===== config.mk =====
export PLATFORM = asap7
export DESIGN_NAME = adc_frame_packer
export DESIGN_NICKNAME = d
export VERILOG_FILES = /design/src/rtl/adc_frame_packer.sv
export SDC_FILE = /design/constraint.sdc
export NUM_CORES = 1
export LEC_CHECK = 0
export BUFFER_PORTS_ARGS = -buffer_cell BUFx2_ASAP7_75t_R
export CORE_UTILIZATION = 50
export CORNER = TC
export DETAILED_ROUTE_END_ITERATION = 12
export PLACE_DENSITY = 0.68
export SLEW_MARGIN = 30
export SYNTH_ARGS = -nofsm -noshare
export SYNTH_HDL_FRONTEND = slang
export SYNTH_SLANG_ARGS = --single-unit

===== constraint.sdc =====
# times in ps, capacitances in fF
create_clock -name sys_clk -period 910 [get_ports sys_clk]
set_clock_uncertainty 15 [all_clocks]
set_input_delay 182 -clock sys_clk [delete_from_list [all_inputs] [get_ports sys_clk]]
set_output_delay 182 -clock sys_clk [all_outputs]
set_load 1 [all_outputs]

===== src/rtl/adc_frame_packer.sv =====
`default_nettype none
// ============================================================================
// Module : adc_frame_packer
// Turns synchronized ADC capture events into 11-word checksummed stream frames.
// Rev    : 1.0  initial release
// ============================================================================
module adc_frame_packer #(
  parameter logic [15:0] HEADER      = 16'hA5A5,
  parameter int          SYNC_STAGES = 2
) (
  input  logic         sys_clk,
  input  logic         rst_n,
  input  logic         pkt_enable,
  input  logic         adc_read_done,
  input  logic [127:0] adc_ch_data,
  output logic [15:0]  m_data,
  output logic         m_valid,
  input  logic         m_ready,
  output logic         m_last,
  output logic [15:0]  frame_cnt,
  output logic [15:0]  drop_cnt,
  output logic         busy
);

  localparam logic [3:0] c_last_idx = 4'd10;

  typedef enum logic [0:0] {ST_IDLE = 1'b0, ST_SEND = 1'b1} state_t;

  state_t                 r_state;
  logic [SYNC_STAGES-1:0] r_sync;
  logic [SYNC_STAGES-1:0] r_fill;
  logic                   r_edge;
  logic                   r_armed;
  logic [3:0]             r_idx;
  logic [127:0]           r_act_data;
  logic [127:0]           r_pend_data;
  logic [15:0]            r_act_seq;
  logic [15:0]            r_pend_seq;
  logic [15:0]            r_seq;
  logic                   r_pend_full;

  logic                   w_sync_out;
  logic                   w_cap_evt;
  logic                   w_xfer;
  logic                   w_last_xfer;
  logic [3:0]             w_next_idx;
  logic [15:0]            w_csum;
  logic [15:0]            w_next_word;

  assign w_sync_out  = r_sync[SYNC_STAGES-1];
  assign w_cap_evt   = w_sync_out & ~r_edge & r_armed & pkt_enable;
  assign w_xfer      = m_valid & m_ready;
  assign w_last_xfer = w_xfer & (r_idx == c_last_idx);
  assign w_next_idx  = r_idx + 4'd1;
  assign busy        = (r_state == ST_SEND) | r_pend_full;

  always_comb begin
    w_csum = r_act_seq;
    for (int i = 0; i < 8; i++) begin
      w_csum = w_csum + r_act_data[16*i +: 16];
    end
  end

  always_comb begin
    w_next_word = w_csum;
    case (w_next_idx)
      4'd1:    w_next_word = r_act_seq;
      4'd2:    w_next_word = r_act_data[15:0];
      4'd3:    w_next_word = r_act_data[31:16];
      4'd4:    w_next_word = r_act_data[47:32];
      4'd5:    w_next_word = r_act_data[63:48];
      4'd6:    w_next_word = r_act_data[79:64];
      4'd7:    w_next_word = r_act_data[95:80];
      4'd8:    w_next_word = r_act_data[111:96];
      4'd9:    w_next_word = r_act_data[127:112];
      default: w_next_word = w_csum;
    endcase
  end

  // r_fill marks when the sync chain holds real samples, so a flag already
  // high at reset release is not mistaken for a fresh rising edge.
  always_ff @(posedge sys_clk or negedge rst_n) begin
    if (!rst_n) begin
      r_sync  <= '0;
      r_fill  <= '0;
      r_edge  <= 1'b0;
      r_armed <= 1'b0;
    end else begin
      r_sync  <= {r_sync[SYNC_STAGES-2:0], adc_read_done};
      r_fill  <= {r_fill[SYNC_STAGES-2:0], 1'b1};
      r_edge  <= w_sync_out;
      r_armed <= r_armed | (r_fill[SYNC_STAGES-1] & ~w_sync_out);
    end
  end

  always_ff @(posedge sys_clk or negedge rst_n) begin
    if (!rst_n) begin
      r_state     <= ST_IDLE;
      r_idx       <= '0;
      r_act_data  <= '0;
      r_act_seq   <= '0;
      r_pend_data <= '0;
      r_pend_seq  <= '0;
      r_pend_full <= 1'b0;
      r_seq       <= '0;
      frame_cnt   <= '0;
      drop_cnt    <= '0;
      m_data      <= '0;
      m_valid     <= 1'b0;
      m_last      <= 1'b0;
    end else begin
      case (r_state)
        ST_IDLE: begin
          if (w_cap_evt) begin
            r_act_data <= adc_ch_data;
            r_act_seq  <= r_seq;
            r_seq      <= r_seq + 16'd1;
            r_idx      <= '0;
            m_data     <= HEADER;
            m_valid    <= 1'b1;
            m_last     <= 1'b0;
            r_state    <= ST_SEND;
          end
        end
        ST_SEND: begin
          // A full slot drops the event even if it drains this very cycle.
          if (w_cap_evt) begin
            if (r_pend_full) begin
              if (drop_cnt != 16'hFFFF) drop_cnt <= drop_cnt + 16'd1;
            end else begin
              r_seq <= r_seq + 16'd1;
              if (!w_last_xfer) begin
                r_pend_full <= 1'b1;
                r_pend_data <= adc_ch_data;
                r_pend_seq  <= r_seq;
              end
            end
          end
          if (w_last_xfer) begin
            frame_cnt <= frame_cnt + 16'd1;
            if (r_pend_full || w_cap_evt) begin
              r_act_data  <= r_pend_full ? r_pend_data : adc_ch_data;
              r_act_seq   <= r_pend_full ? r_pend_seq : r_seq;
              r_pend_full <= 1'b0;
              r_idx       <= '0;
              m_data      <= HEADER;
              m_last      <= 1'b0;
            end else begin
              r_state <= ST_IDLE;
              m_valid <= 1'b0;
              m_last  <= 1'b0;
              m_data  <= '0;
            end
          end else if (w_xfer) begin
            r_idx  <= w_next_idx;
            m_data <= w_next_word;
            m_last <= (w_next_idx == c_last_idx);
          end
        end
        default: r_state <= ST_IDLE;
      endcase
    end
  end

endmodule
`default_nettype wire


* Yosys cells after proc, flatten, opt, wreduce, memory -nomap -nowiden *
Cells that the tools add are included.
Widths: inputs -> output; s select.

word-level totals
  bits of input ports = 133
  bits in registers = 366
  output and inout port bits = 51

operators by class
  eq/ne operators = 20
  bitwise gates (word level) = 13
  mux-type cells = 42
  reductions and logical operators = 9
  add/subtract/negate cells = 12

operators with widths
  kind                   count
  $mux 128               4
  $pmux 128 s2           1
  $mux 16                11
  $pmux 16 s9            1
  $add 16x16->16         8
  $pmux 16 s2            3
  $add 16x1->16 const B  3
  $eq 4x3->1 const B     4
  $eq 4x4->1 const B     4
  $mux 4                 4
  $ne 16x16->1 const B   1
  $mux 1                 14
  $reduce_and 3->1       4
  $eq 4x2->1 const B     2
  $pmux 4 s2             1
  $reduce_and 4->1       2
  $and 1x1->1            6
  $ne 2x1->1 const B     3
  $ne 2x2->1 const B     3
  $pmux 1 s2             3
  $not 1->1              5
  $add 4x1->4 const B    1
  $eq 4x1->1 const B     1
  $reduce_and 2->1       2
  4 further kinds        5

* Depth between registers and ports, before layout *
Gate-level depths: netlist (run 1).

  depth in word-level cells = 12
  gate-level depth with buffers = 19

* Worst setup path after synthesis (run 1) *
OpenSTA, ideal clock, no wires.

  path kind = reg-to-reg
  from = register r_act_data[3]
  to = register m_data[10]
  period minus slack after synthesis = 700.4 ps
  cell stages (with the launch flop) = 17
  slack = 209.6 ps
  library setup time = 27.2 ps
  arrival = 658.2 ps
  buffers on the path = 0
  path through = DFFASRHQNx1 INVx1 FAx1 FAx1 FAx1 INVx1 FAx1 FAx1 INVx1 MAJx2 MAJx2 OA222x2 AO21x1 MAJx2 XNOR2x2 OA211x2 OAI22x1

between the ends
  longest elaborated chain between the ends = 12

ends and longest elaborated chain
  what                          RTL line  source
  start, declared               35        logic [127:0] r_act_data;
  start signal, assigned        115       r_act_data <= adc_ch_data;
  start signal, assigned        142       r_act_data <= r_pend_full ? r_pend_data : adc_ch_data;
  $add 16x16->16 (8 in series)  60        w_csum = w_csum + r_act_data[16*i +: 16];
  $pmux 16 s9                   66        case (w_next_idx)
  $mux 16                       154       end else if (w_xfer) begin
  $mux 16                       139       if (w_last_xfer) begin
  $pmux 16 s2                   112       case (r_state)
  end signal, assigned          156       m_data <= w_next_word;
  end, declared                 16        output logic [15:0] m_data,

No other way between the ends. The select of a mux whose other input is x is not followed.
A chain may end at the register's enable or synchronous reset.

* Worst setup path in the final report (run 1) *
  from = register r_act_data[68]
  to = register m_data[15]

between the ends
  longest elaborated chain between the ends = 8

ends and longest elaborated chain
  what                          RTL line
  $add 16x16->16 (4 in series)  60
  $pmux 16 s9                   66
  $mux 16                       154
  $mux 16                       139
  $pmux 16 s2                   112

No other way between the ends. The select of a mux whose other input is x is not followed.

==> results of run 1 <==
final cells by class:
class,instances,share of cell area [%]
Clock buffer,32,2.41
Tie cell,367,4.78
Sequential cell,366,41.3
Clock inverter,3,0.0824
Multi-Input combinational cell,1198,40.9
Timing Repair Buffer,211,5.58
Inverter,259,3.38
Tap cell,178,1.54
worst max-delay path by stage:
stage	to	slack (ps)	cells after the start
5_1_grt	m_data[15]	139	15
4_1_cts	m_data[15]	160	15
3_3_place_gp	m_data[10]	179	16
2_1_floorplan	m_data[10]	210	16
3_5_place_dp	m_data[15]	167	15
6_report	m_data[15]	152	15
stage by stage:
step           utilization, %  area [um^2]  hold WS, ps  setup slack (ps)  std cells
5_1_grt                  57.5          336         33.6               139       2614
3_5_place_dp             55.8          326         32.7               167       2574
4_1_cts                  57.2          334         32.3               160       2609
6_report                 57.5          336         32.0               152       2614
2_1_floorplan               -          312         31.6               210       2306
3_3_place_gp             55.6          325         32.5               179       2570
registers in the layout, indices dropped and copies added, names as in the netlist, 4 cells and up:
signal / count
drop_cnt: 16
r_act_seq: 16
r_pend_data: 128
r_pend_seq: 16
r_idx: 4
frame_cnt: 16
m_data: 16
r_seq: 16
r_act_data: 128
per-layer routing:
metal | part of all wire, % | global-route usage (%)
M3 | 51 | 23.8
M5 | 2.2 | 1.88
M6 | 0 | 0
M4 | 11 | 2.27
M7 | 0 | 0
M2 | 36 | 28.5
layout by cell type (no fill, tap or decap), drive strengths merged, types with 4 or more instances in the layout:
cell type and instances:
OR5 9, FA 101, MAJ 9, INV 262
OR2 22, OR3 35, OR4 8, DFFASRHQN 366
AND5 4, OA211 165, OA22 42, TIEHI 367
OA222 16, OA21 25, AO21 164, AND3 21
AOI21 131, AND2 18, XNOR2 56, BUF 243
XOR2 17, OAI22 15, OAI21 18, NAND2 172
NOR2 141
cell families (layout without fill, tap and decap cells):
kind of cell | count (synthesis) | after routing | synth area share, %
buffers and inverters | 375 | 505 | 6.71
flip-flops | 366 | 366 | 46.8
AO/OA/AOI/OAI | 581 | 581 | 22.1
AND/OR/NAND/NOR | 434 | 434 | 13.0
XOR/XNOR | 73 | 73 | 3.96
adder cells (fa/ha/maj) | 110 | 110 | 7.36
other | 1 | 367 | 0.0148
==> impl_metrics.py, run 1 <==
metrics = {
    "worst_hold_path": {
        "worst_hold_path_type": "reg -> reg",
        "worstHoldStart": "r_fill[0]",
        "whs_path_depth": 1,
        "holdPathEnd": "r_fill[1]",
    },
    "global_routing": {
        "grt_usage_pct": 11.5,
        "grt.overflow.total": 0,
        "grt_max_degree": 107,
        "grt_pass1_vias": 17816,
        "grt_pass1_wl_um": 10300,
    },
    "timing": {
        "slew_violations": 0,
        "grt_setup_unrepaired": "no",
        "finalHoldViolCount": 0,
        "finalCritPeriodShare_pct": 83.3,
        "tns_ps": 0,
        "period_minus_slack_ps": 758,
        "worstMarginPinSlew_ps": 232,
        "relSlewSlack_pct": 27.6,
        "fmax_mhz": 1320,
        "finalSetupViolations": 0,
    },
    "worst_setup_path": {
        "startpoint": "r_act_data[68]",
        "worst_path_max_delay_cell": "FAx1",
        "startpoint_type": "flip-flop",
        "ff2ff_path_depth": 15,
        "worstPathArrival_ps": 813,
        "reg2reg_slack_ps": 152,
        "worst_r2r_endpoint": "m_data[15]",
        "worstSetupEndpointType": "flip-flop",
        "r2r-start": "r_act_data[68]",
        "required_ps": 965,
        "cp_common_cell": "FAx1",
        "worstSetupPathType": "reg -> reg",
        "cp_cell_sequence": "INVx1 > FAx1 > FAx1 > FAx1 > INVx1 > FAx1 > AO22x1 > OR5x1 > AO21x1 > AND3x1 > OA222x2 > MAJx2 > MAJx2 > XNOR2x2 > AO21x1",
        "path_max_fanout": 4,
        "critPathBufInv": 2,
        "crit_family": "adder cells",
        "slowest_delay_ps": 87,
    },
    "finish": {
        "area_growth_syn_to_layout_pct": 13.5,
        "multi_input_area_um2": 138,
        "drive_above_1_share_pct": 25.4,
        "fin_nets": 2658,
        "seq_area_um2": 139,
        "fillerInstances": 2941,
        "n_antenna_cell": 0,
    },
    "yosys": {
        "synthCells": 1940,
        "yosysTopAreaCellShare_pct": 46.8,
        "syn_area_um2": 296,
        "ys_types": 36,
        "synth_area_leaders": "DFFASRHQNx1 (47%), FAx1 (7.0%), OA211x2 (6.5%)",
        "synthArstFlopShare_pct": 100,
        "ys_seq_area_share_pct": 46.8,
        "synth_largest_area_cell": "DFFASRHQNx1",
        "synthMostInstantiatedCell": "DFFASRHQNx1",
        "synthTopCellsByCount": "DFFASRHQNx1 (366), INVx1 (257), NAND2x1 (172)",
        "ys_seq_elements": 366,
        "ys.flop_type": "DFFASRHQNx1",
        "avgSynthCellArea_um2": 0.153,
        "yosys_warnings": 1,
    },
    "die": {
        "num_io_pins": 184,
        "rows": 89,
        "core_area_um2": 584,
        "fp.dieW_um": 26.3,
        "die_area_um2": 694,
        "floorplan.initialDensity_pct": 50.7,
        "die_h_um": 26.3,
    },
    "clocking": {
        "worstSkewPairLatency_ps": 93,
        "htree_levels": 1,
        "clk_path_buf_depth": 3,
        "clock-sinks": 366,
        "clk_pin_slew_worst_paths_ps": 17,
        "ctsResizeCount": 0,
        "cts_buffers": 21,
        "postCtsSetupRepairBufs": 0,
        "cts_tree": "built",
        "postCtsHoldBufs": 0,
        "cts-root-buf": "BUFx8",
    },
    "drt": {
        "ant_nets": 0,
        "drc_errors": 0,
        "vias_per_cell": 7.69,
        "wl_m4_um": 752,
        "m2_length_um": 2450,
        "drt-wirelength-per-cell_um": 2.59,
        "drt-pass1-iter-count": 6,
        "drtIter0Drc": 628,
        "vias": 20092,
        "routed_wl_um": 6760,
        "wl_m3_um": 3420,
    },
    "status": {
        "outcome": "finished clean",
    },
    "placement": {
        "io_buffer_count": 183,
        "gp_congestion": 0.613,
        "hpwl_um": 5080,
    },
    "run": {
        "max_cap_viol_count": 0,
    },
}
Power of run 1 is left out: the tool's default activity adds up to more than one toggle a clock period on the data nets, which glitch-free logic cannot reach.
==> run 2, diff against run 1 <==
clock period = 725 ps   (was 910 ps; I/O delays follow)
==> run 2 against run 1 <==
  * Register-to-register slack got worse by 140 ps
  * Count of clock-buffer cells in the layout decreased by 2
  * Critical path depth unchanged
  * Fmax increased by 6.5%
  * Worst hold slack got worse by 3.6 ps
  * Sequential share of layout area decreased by 0.55 points
  * Worst setup slack got worse by 140 ps
  * Sequential cell count unchanged
  * Largest cell class unchanged
==> impl_metrics.py, run 2 (synthesis gave the netlist of run 1 again) <==
metrics = {
    "timing": {
        "slew_violations": 0,
        "finalSetupViolations": 0,
        "finalHoldViolCount": 0,
        "relSlewSlack_pct": 33.5,
        "period_minus_slack_ps": 712,
        "grt_setup_unrepaired": "yes",
        "finalCritPeriodShare_pct": 98.1,
        "worst_slack_ps": 13.5,
        "worstMarginPinSlew_ps": 213,
        "tns_ps": 0,
        "fmax_mhz": 1410,
    },
    "drt": {
        "drt-wirelength-per-cell_um": 2.63,
        "routed_wl_um": 7020,
        "ant_nets": 0,
        "drc_errors": 0,
        "drtIter0Drc": 721,
        "drt-pass1-iter-count": 4,
        "vias": 20557,
        "vias_per_cell": 7.71,
    },
    "die": {
        "die_area_um2": 694,
        "num_io_pins": 184,
        "fp.dieW_um": 26.3,
        "die_h_um": 26.3,
        "floorplan.initialDensity_pct": 50.7,
        "rows": 89,
        "core_area_um2": 584,
    },
    "worst_setup_path": {
        "worstSetupPathType": "reg -> reg",
        "worstSetupEndpointType": "flip-flop",
        "required_ps": 781,
        "path_max_fanout": 5,
        "ff2ff_path_depth": 15,
        "startpoint_type": "flip-flop",
        "worstPathArrival_ps": 768,
    },
    "clocking": {
        "worstSkewPairLatency_ps": 97,
        "clk_pin_slew_worst_paths_ps": 18,
        "htree_levels": 1,
        "clock-sinks": 366,
        "cts_buffers": 21,
        "postCtsHoldBufs": 0,
        "clk_path_buf_depth": 3,
        "cts_tree": "built",
        "cts-root-buf": "BUFx8",
    },
    "finish": {
        "final_cell_area_um2": 341,
        "n_antenna_cell": 0,
        "fin_nets": 2709,
        "top_regs": "r_act_data: 128 flops, r_pend_data: 128 flops",
        "drive_above_1_share_pct": 27.0,
        "area_growth_syn_to_layout_pct": 15.0,
        "final_common_cell": "TIEHIx1",
        "layout_common_cells": "TIEHIx1 (367), DFFASRHQNx1 (366), INVx1 (256)",
        "fin_cells": 2667,
    },
    "placement": {
        "gp_congestion": 0.641,
        "io_buffer_count": 183,
        "hpwl_um": 5230,
        "post_dp_cell_area_um2": 328,
        "place_inst": 2609,
        "detailedPlace.worstSlack_ps": -20.1,
    },
    "global_routing": {
        "grt_usage_pct": 11.9,
        "grt_busiest_layer": "M2",
        "grt_pass1_vias": 18082,
        "grtUsagem2_pct": 29.4,
        "grt.overflow.total": 0,
        "grt_max_degree": 108,
        "grt_pass1_wl_um": 10600,
        "grtUsagem4_pct": 2.53,
        "use_m3_pct": 23.9,
    },
    "worst_hold_path": {
        "worst_hold_path_type": "reg -> reg",
        "whs_path_depth": 1,
    },
    "run": {
        "max_cap_viol_count": 0,
    },
    "status": {
        "outcome": "finished clean",
    },
}
-- run 2: final timing paths --
kind	from	end	slack, ps
worst max-delay path	r_act_data[23]	m_data[15]	13
worst min-delay path	r_fill[0]	r_fill[1]	28
worst max register to register	r_act_data[23]	m_data[15]	13
worst min register to register	r_fill[0]	r_fill[1]	28
max in group asynchronous	rst_n	r_act_data[86]	441
min in group asynchronous	rst_n	frame_cnt[5]	44
-- run 2: cell type report --
class / instances / area (um^2)
Clock inverter: 7 / 0.656
Timing Repair Buffer: 262 / 23.7
Sequential cell: 366 / 139
Fill cell: 2986 / 243
Inverter: 259 / 11.4
Tie cell: 367 / 16.1
Clock buffer: 30 / 7.29
Tap cell: 178 / 5.19
Multi-Input combinational cell: 1198 / 138
-- run 2: what timing repair did --
item / in CTS / in global routing
setup buffers: 3 / 11
gates cloned: 0 / 0
setup endpoints to repair: 4 / 5
resized for setup: 0 / 1
pin swaps: 5 / 28
-- run 2: per-stage QoR --
stage	hold WS, ps	util [%]
after CTS	27.4	57.6
final	28.4	58.3
after global routing	28.8	58.3
after floorplan	31.6	-
after global placement	32.1	56.2
after detailed placement	32.4	56.2
-- run 2: worst max-delay path: stages, from the launching register on --
cell and delay (ps):
DFFASRHQNx1 70, INVx1 23, FAx1 70, FAx1 83, FAx1 60, INVx1 20
FAx1 72, XNOR2x2 50, OR4x1 38, AO21x1 23, AND3x1 23, OA222x2 37
MAJx2 30, MAJx2 28, XNOR2x2 29, AO21x1 18
-- run 2: routing by layer --
| layer | share of wire, % | wire length [um] |
|---|---|---|
| M4 | 11 | 804 |
| M3 | 50 | 3480 |
| M2 | 35 | 2480 |
| M7 | 0.40 | 28 |
| M6 | 0.028 | 2 |
| M5 | 3.2 | 227 |
Power of run 2 is left out for the same reason.
==> run 3, diff against run 2 <==
PLACE_DENSITY = 0.71   (was 0.68)
clock period = 610 ps   (was 725 ps; I/O delays follow)
==> run 3 against run 2 <==
  * The flow now finishes with violations (setup timing)
  * Sequential cell count unchanged
  * Global-route usage up 0.29 points
  * Utilization grew 2.1 points
  * Die area unchanged
  * Critical endpoint is now m_data[10]
  * Wire length grew 2.2%
  * Worst hold slack got worse by 14 ps
  * Non-clock buffer count is 131 higher
  * Largest cell class unchanged
  * Count of clock-buffer cells in the layout is 1 higher
  * Register-to-register slack worse by 97 ps
==> impl_metrics.py, run 3 (synthesis gave the netlist of run 1 again) <==
metrics = {
    "clocking": {
        "htree_levels": 1,
        "clk_pin_slew_worst_paths_ps": 16,
        "worstSkewPairLatency_ps": 95,
        "cts-root-buf": "BUFx8",
        "clk_path_buf_depth": 3,
        "clock-sinks": 366,
        "cts_tree": "built",
        "cts_buffers": 22,
        "postCtsHoldBufs": 0,
    },
    "timing": {
        "finalCritPeriodShare_pct": 114,
        "worst_slack_ps": -83.5,
        "worstMarginPinSlew_ps": 196,
        "period_minus_slack_ps": 694,
        "finalHoldViolCount": 0,
        "grt_setup_unrepaired": "yes",
        "hold_slack_ps": 14.0,
        "relSlewSlack_pct": 38.7,
        "fmax_mhz": 1440,
        "slew_violations": 0,
        "finalSetupViolations": 10,
    },
    "drt": {
        "routed_wl_um": 7180,
        "drt-wirelength-per-cell_um": 2.56,
        "drtIter0Drc": 792,
        "vias_per_cell": 7.48,
        "drt-pass1-iter-count": 4,
        "drc_errors": 0,
        "vias": 20933,
        "ant_nets": 0,
    },
    "worst_setup_path": {
        "ff2ff_path_depth": 17,
        "path_max_fanout": 4,
        "worstPathArrival_ps": 749,
        "required_ps": 665,
        "startpoint_type": "flip-flop",
        "worstSetupEndpointType": "flip-flop",
        "worstSetupPathType": "reg -> reg",
    },
    "die": {
        "die_h_um": 26.3,
        "core_area_um2": 584,
        "rows": 89,
        "fp.dieW_um": 26.3,
        "die_area_um2": 694,
        "floorplan.initialDensity_pct": 50.7,
        "num_io_pins": 184,
    },
    "finish": {
        "final_common_cell": "TIEHIx1",
        "area_growth_syn_to_layout_pct": 19.0,
        "top_regs": "r_act_data: 128 flops, r_pend_data: 128 flops",
        "final_cell_area_um2": 353,
        "layout_common_cells": "TIEHIx1 (367), DFFASRHQNx1 (366), INVx1 (251)",
        "drive_above_1_share_pct": 30.9,
        "n_antenna_cell": 0,
        "fin_nets": 2841,
    },
    "global_routing": {
        "grt.overflow.total": 0,
        "grt_usage_pct": 12.2,
        "grt_pass1_vias": 18832,
        "grt_max_degree": 142,
        "grt_pass1_wl_um": 10800,
    },
    "worst_hold_path": {
        "worst_hold_path_type": "in -> reg",
        "whs_path_depth": 1,
    },
    "status": {
        "outcome": "finished with violations",
        "violations": "setup timing",
    },
    "placement": {
        "io_buffer_count": 183,
        "hpwl_um": 5420,
        "gp_congestion": 0.648,
        "post_dp_cell_area_um2": 340,
    },
    "run": {
        "max_cap_viol_count": 0,
    },
}
-- run 3: cell count changes in the layout (fill, tap and decap cells not counted), sizes merged --
| cell | change |
|---|---|
| BUF | +132 |
| CKINVDC | +1 |
-- run 3: area by class of cell --
| class | count | area [um^2] |
|---|---|---|
| inverter | 259 | 11.5 |
| tie | 367 | 16.1 |
| fill | 2888 | 231 |
| clock buffer | 31 | 8.09 |
| sequential | 366 | 139 |
| timing repair buffer | 393 | 34.5 |
| multi-input combinational | 1198 | 138 |
| clock inverter | 8 | 0.948 |
| tap | 178 | 5.19 |
-- run 3: repair_timing --
action,4_1_cts,5_1_grt
endpoints found under the setup margin,10,12
setup buffers,8,6
resized for setup,3,4
endpoints found under the hold margin,0,0
pin swaps,24,25
-- run 3: critical path, stage by stage, from the launching register on --
cell and delay, ps:
DFFASRHQNx1 65, INVx2 16, FAx1 62, FAx1 74, FAx1 48, INVx1 21, FAx1 68, OR2x2 36
FAx1 30, INVx1 15, MAJx2 28, MAJx2 31, OA222x2 35, AO21x1 24, MAJx2 28, XNOR2x2 27
OA211x2 32, OAI22x1 15
-- run 3: final timing paths --
kind,startpoint,endpoint,slack (ps)
worst max-delay path,r_act_data[18],m_data[10],-84
worst min-delay path,adc_read_done,r_sync[0],14
worst max register to register,r_act_data[18],m_data[10],-84
worst min register to register,r_fill[0],r_fill[1],33
max in group asynchronous,rst_n,r_act_data[76],362
min in group asynchronous,rst_n,frame_cnt[14],27
-- run 3: layer usage --
metal	vias to the layer above	GRT usage, %	wire length (um)
M5	2	2.42	216
M1	7208	-	-
M3	1484	25.7	3690
M2	12075	28.5	2420
M7	-	0	0
M6	0	0	0
M4	164	3.31	848
-- run 3: stage by stage --
stage | std cells | utilization [%] | worst slack [ps] | TNS, ps
floorplan | 2306 | - | -81.8 | -461
global placement | 2744 | 58.3 | -96.7 | -563
detailed placement | 2744 | 58.3 | -99.3 | -604
CTS | 2791 | 60.0 | -86.3 | -537
global route | 2800 | 60.4 | -113 | -778
finish | 2800 | 60.4 | -83.5 | -524
Power of run 3 is left out for the same reason.
